[src/rtl/reaction_delay_timer.sv]
// Reaction-time trial controller: random foreperiod from the LFSR word, stimulus,
// then a millisecond reaction count ended by a button edge or a timeout.
module reaction_delay_timer #(
  parameter int unsigned TICK_DIV     = 50000,
  parameter int unsigned MIN_DELAY_MS = 1000,
  parameter int unsigned MAX_REACT_MS = 9999
) (
  input  logic        clk,
  input  logic        rst_n,
  input  logic [12:0] rand_in,
  input  logic        start,
  input  logic        button,
  output logic        busy,
  output logic        stim_on,
  output logic [13:0] result_ms,
  output logic        result_valid,
  output logic        false_start,
  output logic        timeout
);

  localparam int unsigned PW = $clog2(TICK_DIV);
  localparam int unsigned DW = 15;
  localparam int unsigned RW = 14;

  typedef enum logic [1:0] {S_IDLE, S_WAIT, S_STIM, S_DONE} state_e;

  state_e        state_q, state_d;
  logic [PW-1:0] presc_q, presc_d;
  logic [DW-1:0] delay_q, delay_d;
  logic [RW-1:0] react_q, react_d;
  logic          btn_q;
  logic          busy_q, busy_d;
  logic          stim_on_q, stim_on_d;
  logic [RW-1:0] result_ms_q, result_ms_d;
  logic          result_valid_q, result_valid_d;
  logic          false_start_q, false_start_d;
  logic          timeout_q, timeout_d;
  logic          btn_edge;
  logic          tick;
  logic [RW-1:0] react_inc;

  always_ff @(posedge clk or negedge rst_n) begin
    if (!rst_n) begin
      state_q        <= S_IDLE;
      presc_q        <= '0;
      delay_q        <= '0;
      react_q        <= '0;
      btn_q          <= 1'b0;
      busy_q         <= 1'b0;
      stim_on_q      <= 1'b0;
      result_ms_q    <= '0;
      result_valid_q <= 1'b0;
      false_start_q  <= 1'b0;
      timeout_q      <= 1'b0;
    end else begin
      state_q        <= state_d;
      presc_q        <= presc_d;
      delay_q        <= delay_d;
      react_q        <= react_d;
      btn_q          <= button;
      busy_q         <= busy_d;
      stim_on_q      <= stim_on_d;
      result_ms_q    <= result_ms_d;
      result_valid_q <= result_valid_d;
      false_start_q  <= false_start_d;
      timeout_q      <= timeout_d;
    end
  end

  always_comb begin
    state_d       = state_q;
    delay_d       = delay_q;
    react_d       = react_q;
    result_ms_d   = result_ms_q;
    false_start_d = false_start_q;
    timeout_d     = timeout_q;
    btn_edge      = button & ~btn_q;
    tick          = (presc_q == PW'(TICK_DIV - 1));
    react_inc     = react_q + RW'(1);

    case (state_q)
      S_IDLE, S_DONE: begin
        if (start) begin
          state_d       = S_WAIT;
          delay_d       = DW'(MIN_DELAY_MS) + DW'(rand_in);
          result_ms_d   = '0;
          false_start_d = 1'b0;
          timeout_d     = 1'b0;
        end
      end
      // A button edge on the expiring tick still counts as a false start.
      S_WAIT: begin
        if (btn_edge) begin
          state_d       = S_DONE;
          false_start_d = 1'b1;
          result_ms_d   = '0;
        end else if (tick) begin
          if (delay_q == DW'(1)) begin
            state_d = S_STIM;
            react_d = '0;
          end else begin
            delay_d = delay_q - DW'(1);
          end
        end
      end
      // Button edge reports the pre-tick count even if a tick coincides.
      S_STIM: begin
        if (btn_edge) begin
          state_d     = S_DONE;
          result_ms_d = react_q;
        end else if (tick) begin
          react_d = react_inc;
          if (react_inc == RW'(MAX_REACT_MS)) begin
            state_d     = S_DONE;
            timeout_d   = 1'b1;
            result_ms_d = RW'(MAX_REACT_MS);
          end
        end
      end
      default: state_d = S_IDLE;
    endcase

    // Prescaler restarts on every state change so each state sees a full first tick.
    if ((state_d != state_q) || tick) begin
      presc_d = '0;
    end else begin
      presc_d = presc_q + PW'(1);
    end

    busy_d         = (state_d == S_WAIT) || (state_d == S_STIM);
    stim_on_d      = (state_d == S_STIM);
    result_valid_d = (state_d == S_DONE) && (state_q != S_DONE);
  end

  assign busy         = busy_q;
  assign stim_on      = stim_on_q;
  assign result_ms    = result_ms_q;
  assign result_valid = result_valid_q;
  assign false_start  = false_start_q;
  assign timeout      = timeout_q;

endmodule
[config.mk]
export PLATFORM = asap7
export DESIGN_NAME = reaction_delay_timer
export DESIGN_NICKNAME = d
export VERILOG_FILES = /design/src/rtl/reaction_delay_timer.sv
export SDC_FILE = /design/constraint.sdc
export NUM_CORES = 1
export LEC_CHECK = 0
export BUFFER_PORTS_ARGS = -buffer_cell BUFx2_ASAP7_75t_R
export CORE_MARGIN = 0.5
export CORE_UTILIZATION = 30
export CORNER = TC
export CTS_CLUSTER_SIZE = 8
export DETAILED_ROUTE_END_ITERATION = 6
export MAX_ROUTING_LAYER = M5
export PLACE_DENSITY = 0.53
export SYNTH_ARGS = -nofsm -noshare
export SYNTH_HDL_FRONTEND = slang
export SYNTH_SLANG_ARGS = --single-unit
export TNS_END_PERCENT = 30
[constraint.sdc]
# times in ps, capacitances in fF
create_clock -name clk -period 730 [get_ports clk]
set_clock_uncertainty 15 [all_clocks]
set_input_delay 0 -clock clk [delete_from_list [all_inputs] [get_ports clk]]
set_output_delay 0 -clock clk [all_outputs]
set_load 5 [all_outputs]
==> summary.txt, run 1 <==
Final HPWL DP: 894 µm
Fraction of layout instances using a drive strength above 1: 0.320
Tcrit/Tclk final: 0.686
Switching Fraction: 0.367
FF-to-FF setup slack: 229 ps
Status: complete, no violations
Initial core utilization: 0.306
GR Overflow Total: 0
Main combinational cell family by area after synthesis: compound AO/OA/AOI/OAI gates
Worst-path maximum fanout: 25
PD cells: 3470 nW/µm²
CP top delay family: compound AO/OA/AOI/OAI gates
NetSw: 94.4 µW
Maximum buffer depth of the clock tree: 2
CTS sink count: 67
RSZ-0062 raised after global routing: no
Worst path slowest cell: NAND2x1
Largest stage delay, worst path: 95 ps
Routed len/inst: 1.89 µm
Via density: 6.86
Number of inserted diodes: 0
Input/output buffers: 35
Die Wd: 15.5 µm
Avg Inst Size Synth: 0.140 µm²
Crit path launch: state_q[0]
Tot Pwr: 257 µW
CTS resizes: 0
CP Capture Type: flip-flop
Minimum clock period: 501 ps
Fin area: 74.2 µm²
Placed insts: 633
Worst Reg-to-Reg Cells: 6
Critical R2R Launch: state_q[0]
Root buf cell: BUFx4
Placement Cell Area: 69.3 µm²
Fin util: 0.359
Non-Filler Instances: 694
Post-synthesis adder-cell area fraction: 0
Worst r2r dst: delay_q[4]
Share of total power in the clock network: 0.278
GRT Resource Usage Total: 0.0886
ANT nets after route: 0
M4 Wirelength: 87 µm
XOR/XNOR share of the synthesized area: 0.0536
Critical Path Start Type: flip-flop
Sequential Power Share: 0.447
DRT Wirelength: 1.31 mm
Post-CTS Setup Bufs: 0
Wl on M2: 523 µm
Max H-tree Level: 3
Clk slew on worst S/H paths: 22 ps
Compound-cell area share of the yosys netlist: 0.241
Nets@finish: 600
CTS buffer count: 9
Largest net degree at the start of global routing: 68
Worst skew pair latency: 64 ps
Vias in the first global route: 4333
WL M3: 678 µm
First drt pass iteration count: 4
Netlist cell types: 40
Arrival time worst endpoint: 530 ps
Core box area: 206 µm²
# IOs: 36
Asr flop ratio synth: 1.00
Crit-path cells: INVx1 -> NAND2x1 -> AO21x1 -> AOI22x1 -> OAI21x1 -> AOI22x1
Core Rows: 53
Top routing layer in use: M5
Worst rel slew slack: 0.287
Storage cell area: 25.4 µm²
Leading area contributor after synthesis: DFFASRHQNx1
Multi-input gate area: 33.1 µm²
CTS tree: built
Final Max Tran Viols: 0
Total Neg Setup Slack: 0 ps
Worst Max-Slew Pin Slew: 228 ps
Top_reg_cell synth: DFFASRHQNx1
First-pass GRT wire length: 2.13 mm
DIE AREA: 240 µm²
FMAX: 2.00 GHz
Synth Instances: 452
Final setup vio count: 0
MaxCap Viol Count: 0
DRC: 0
Hold Path Class: in2async
Critical path required time: 759 ps
Synth Register Bits: 67
Pleak: 0.0545 µW
Vias: 4763
Comb pwr share: 0.275
Cell area after synthesis: 63.1 µm²
Fillers: 1047
Synth area leaders: DFFASRHQNx1 40%, AO21x1 5.0%, OA211x2 3.5%
Iter 0 DRT Violations: 83
Hold_buf cts: 44
Yosys warning total: 1
Yosys top cell area share: 0.403
Most used cell along the critical path: AOI22x1
Die height: 15.5 µm
Area growth syn-to-layout: 17.6%
Buf/Inv on CP: 1
Critical Path Stages: 6
Worst Path Class, Setup: reg2reg
P_int: 163 µW
Area share of and/or/nand/nor cells after synthesis: 0.230
Share of the yosys chip area belonging to registers: 0.403
Placer congestion estimate: 0.580
Final Hold Fails: 0
Worst VDD drop: 718 µV
-- power by group through the flow --
stage | logic (µW) | clock network (µW) | registers (µW)
floorplan | 56.9 | 0 | 114
global placement | 64.0 | 0 | 117
detailed placement | 64.8 | 0 | 117
CTS | 70.6 | 73.7 | 115
global route | 74.4 | 77.0 | 116
finish | 70.7 | 71.4 | 115
-- cell usage after synthesis, types with 5 or more instances --
cell type	instances
DFFASRHQNx1	67
INVx1	49
AO21x1	36
AND3x1	24
BUFx2	21
NOR2x1	21
OR3x1	21
AND2x2	19
OA211x2	19
OR4x1	19
OA21x2	18
AOI21x1	17
NAND2x1	17
OAI21x1	15
XNOR2x2	13
AND4x1	12
OAI22x1	9
AO32x1	8
XOR2x2	7
OR2x2	6
AOI22x1	5
-- layer usage --
layer	vias to the layer above	GRT usage
M7	-	-
M6	0	-
M5	0	0.0157
M4	34	0.0174
M3	249	0.143
M2	2684	0.155
M1	1796	-
-- placed cells by master, fill, tap and decap left out, drive strengths merged, types with 9 or more instances in the layout --
master	count
AND3	25
AND4	12
BUF	93
OAI22	9
INV	53
OA211	19
TIEHI	67
NAND2	18
OA21	18
NOR2	21
OR3	21
AOI21	17
XNOR2	14
OR4	19
AO21	38
AND2	19
DFFASRHQN	67
OAI21	15
-- stage by stage --
stage                     hold WS (ps)  setup slack (ps)
after floorplan                  -36.2               362
after global placement           -4.15               243
after detailed placement         -3.60               233
after CTS                       0.0847               232
after global routing             0.530               204
final                             1.95               229
-- flip-flops by register name (all words and copies together), names as in the netlist --
register      flops
react_q          14
stim_on           1
result_ms        14
btn_q             1
result_valid      1
busy              1
presc_q          16
delay_q          15
false_start       1
state_q           2
timeout           1
-- logic make-up (layout without fill, tap and decap cells) --
kind of cell | after synthesis | in the layout
AOI/OAI and AO/OA | 135 | 135
xor gates and xnor gates | 21 | 21
buffers and inverters | 76 | 146
DFF | 67 | 67
other | 1 | 67
and+or+nand+nor | 152 | 152
-- worst max path at each step --
stage,endpoint,slack (ps)
6_report,delay_q[4],229
3_5_place_dp,delay_q[14],233
3_3_place_gp,delay_q[14],243
4_1_cts,react_q[3],232
2_1_floorplan,delay_q[13],362
5_1_grt,delay_q[4],204
-- final cells by class --
class                           count  area share
Timing Repair Buffer               81      0.0798
Inverter                           49      0.0289
Tie cell                           67      0.0395
Clock buffer                       12      0.0167
Multi-Input combinational cell    308       0.447
Clock inverter                      4     0.00413
Sequential cell                    67       0.342
Tap cell                          106      0.0417
-- worst reg2reg max path: stages, from the launching register on --
cell	delay, ps
DFFASRHQNx1	79
INVx1	84
NAND2x1	96
AO21x1	51
AOI22x1	94
OAI21x1	42
AOI22x1	21
No activity file was read; power rests on OpenSTA's default activity.
==> run 2: changes to the inputs <==
PLACE_DENSITY = 0.54   (was 0.53)
clock period = 440 ps   (was 730 ps; I/O delays follow)
==> summary.txt, run 2 (synthesis results as in run 1) <==
Largest net degree at the start of global routing: 68
Core box area: 206 µm²
Post-CTS Setup Bufs: 0
CP Capture Type: flip-flop
Die height: 15.5 µm
Worst rel slew slack: 0.286
Fillers: 1033
Nets@finish: 612
Vias: 4804
WHS Endpoint: delay_q[0]
DRC: 0
Status: complete, no violations
Hold Path Class: in2reg
Placer congestion estimate: 0.561
Number of inserted diodes: 0
Commonest non-fill, non-tap cell in the layout: BUFx2
CTS tree: built
FF-to-FF setup slack: 51 ps
DIE AREA: 240 µm²
Worst VDD drop: 1640 µV
Worst Reg-to-Reg Cells: 6
PD cells: 5890 nW/µm²
Hold_buf cts: 45
Hold depth: 5
Critical R2R Launch: react_q[0]
Max FFs per register: 16
Via density: 6.80
RSZ-0062 raised after global routing: no
Total Neg Setup Slack: 0 ps
FMAX: 2.57 GHz
Worst Max-Slew Pin Slew: 228 ps
Critical path required time: 485 ps
Minimum clock period: 389 ps
Worst Path Class, Setup: reg2reg
MaxCap Viol Count: 0
Max H-tree Level: 3
Iter 0 DRT Violations: 122
Core Rows: 53
Maximum buffer depth of the clock tree: 2
DRT Wirelength: 1.35 mm
Initial core utilization: 0.306
Highest-count cells in the layout ignoring fill and taps: 81 x BUFx2, 67 x DFFASRHQNx1, 67 x TIEHIx1, 49 x INVx1, 36 x AO21x1
Clk slew on worst S/H paths: 24 ps
Input/output buffers: 35
Tot Pwr: 444 µW
Pleak: 0.0570 µW
Fraction of layout instances using a drive strength above 1: 0.333
Routed len/inst: 1.91 µm
Die Wd: 15.5 µm
Worst r2r dst: result_ms[11]
Hold path startpoint: rand_in[0]
Area growth syn-to-layout: 19.6%
Final setup vio count: 0
Arrival time worst endpoint: 434 ps
Most flops, register: presc_q
CTS buffer count: 9
Tcrit/Tclk final: 0.883
# IOs: 36
Final Hold Fails: 0
Multi-input gate area: 33.1 µm²
GR Overflow Total: 0
First-pass GRT wire length: 2.16 mm
Worst skew pair latency: 64 ps
First drt pass iteration count: 4
Storage cell area: 25.4 µm²
ANT nets after route: 0
Critical Path Start Type: flip-flop
Biggest regs: presc_q (16), delay_q (15)
Vias in the first global route: 4428
Worst-path maximum fanout: 14
CTS resizes: 0
Root buf cell: BUFx4
CTS sink count: 67
Final Max Tran Viols: 0
Final HPWL DP: 927 µm
GRT Resource Usage Total: 0.0904
## run 2: cell count changes in the layout (fill, tap and decap cells not counted)
cell,before,now
BUFx10,0,1
BUFx2,82,81
BUFx3,1,13
BUFx8,1,2
INVx3,3,2
## run 2: routing by layer
metal	track usage	wire [µm]
M7	-	0
M6	-	0
M5	0.0143	20
M4	0.0172	70
M3	0.151	721
M2	0.154	539
## run 2: metrics by stage
step                       util  std cells  hold WS [ps]  area, µm²  worst slack, ps
after detailed placement  0.341        645         -4.69       70.4             55.7
after global routing      0.366        706         0.395       75.5             44.7
after global placement    0.341        645         -4.41       70.4             60.3
final                     0.366        706          3.99       75.5             51.3
after CTS                 0.366        706          1.59       75.5             53.5
after floorplan               -        518         -36.2       66.0             72.4
## run 2: final cells by class
cell class | instances | area share
Timing Repair Buffer | 93 | 0.0924
Tie cell | 67 | 0.0388
Clock buffer | 13 | 0.0205
Tap cell | 106 | 0.0410
Inverter | 49 | 0.0284
Multi-Input combinational cell | 308 | 0.439
Clock inverter | 3 | 0.00309
Sequential cell | 67 | 0.337
## run 2: worst max-delay path, stage by stage, from the launching register on
cell	delay, ps
DFFASRHQNx1	92
OR4x1	55
OR3x1	45
XOR2x2	41
AND5x1	56
NAND2x2	37
AO21x2	39
## run 2: how the worst max path moves through the flow
stage	start	cells after the start	end	slack (ps)
floorplan	presc_q[0]	8	delay_q[13]	72
global placement	react_q[0]	6	result_ms[11]	60
detailed placement	react_q[0]	6	result_ms[9]	56
CTS	react_q[0]	6	result_ms[11]	54
global route	react_q[0]	6	result_ms[11]	45
finish	react_q[0]	6	result_ms[11]	51
## run 2: where the power goes
group / internal [µW] / switching, µW / leakage [µW]
logic: 61.1 / 59.2 / 0.0444
registers: 158 / 32.3 / 0.0104
clock network: 66.3 / 67.1 / 0.00218
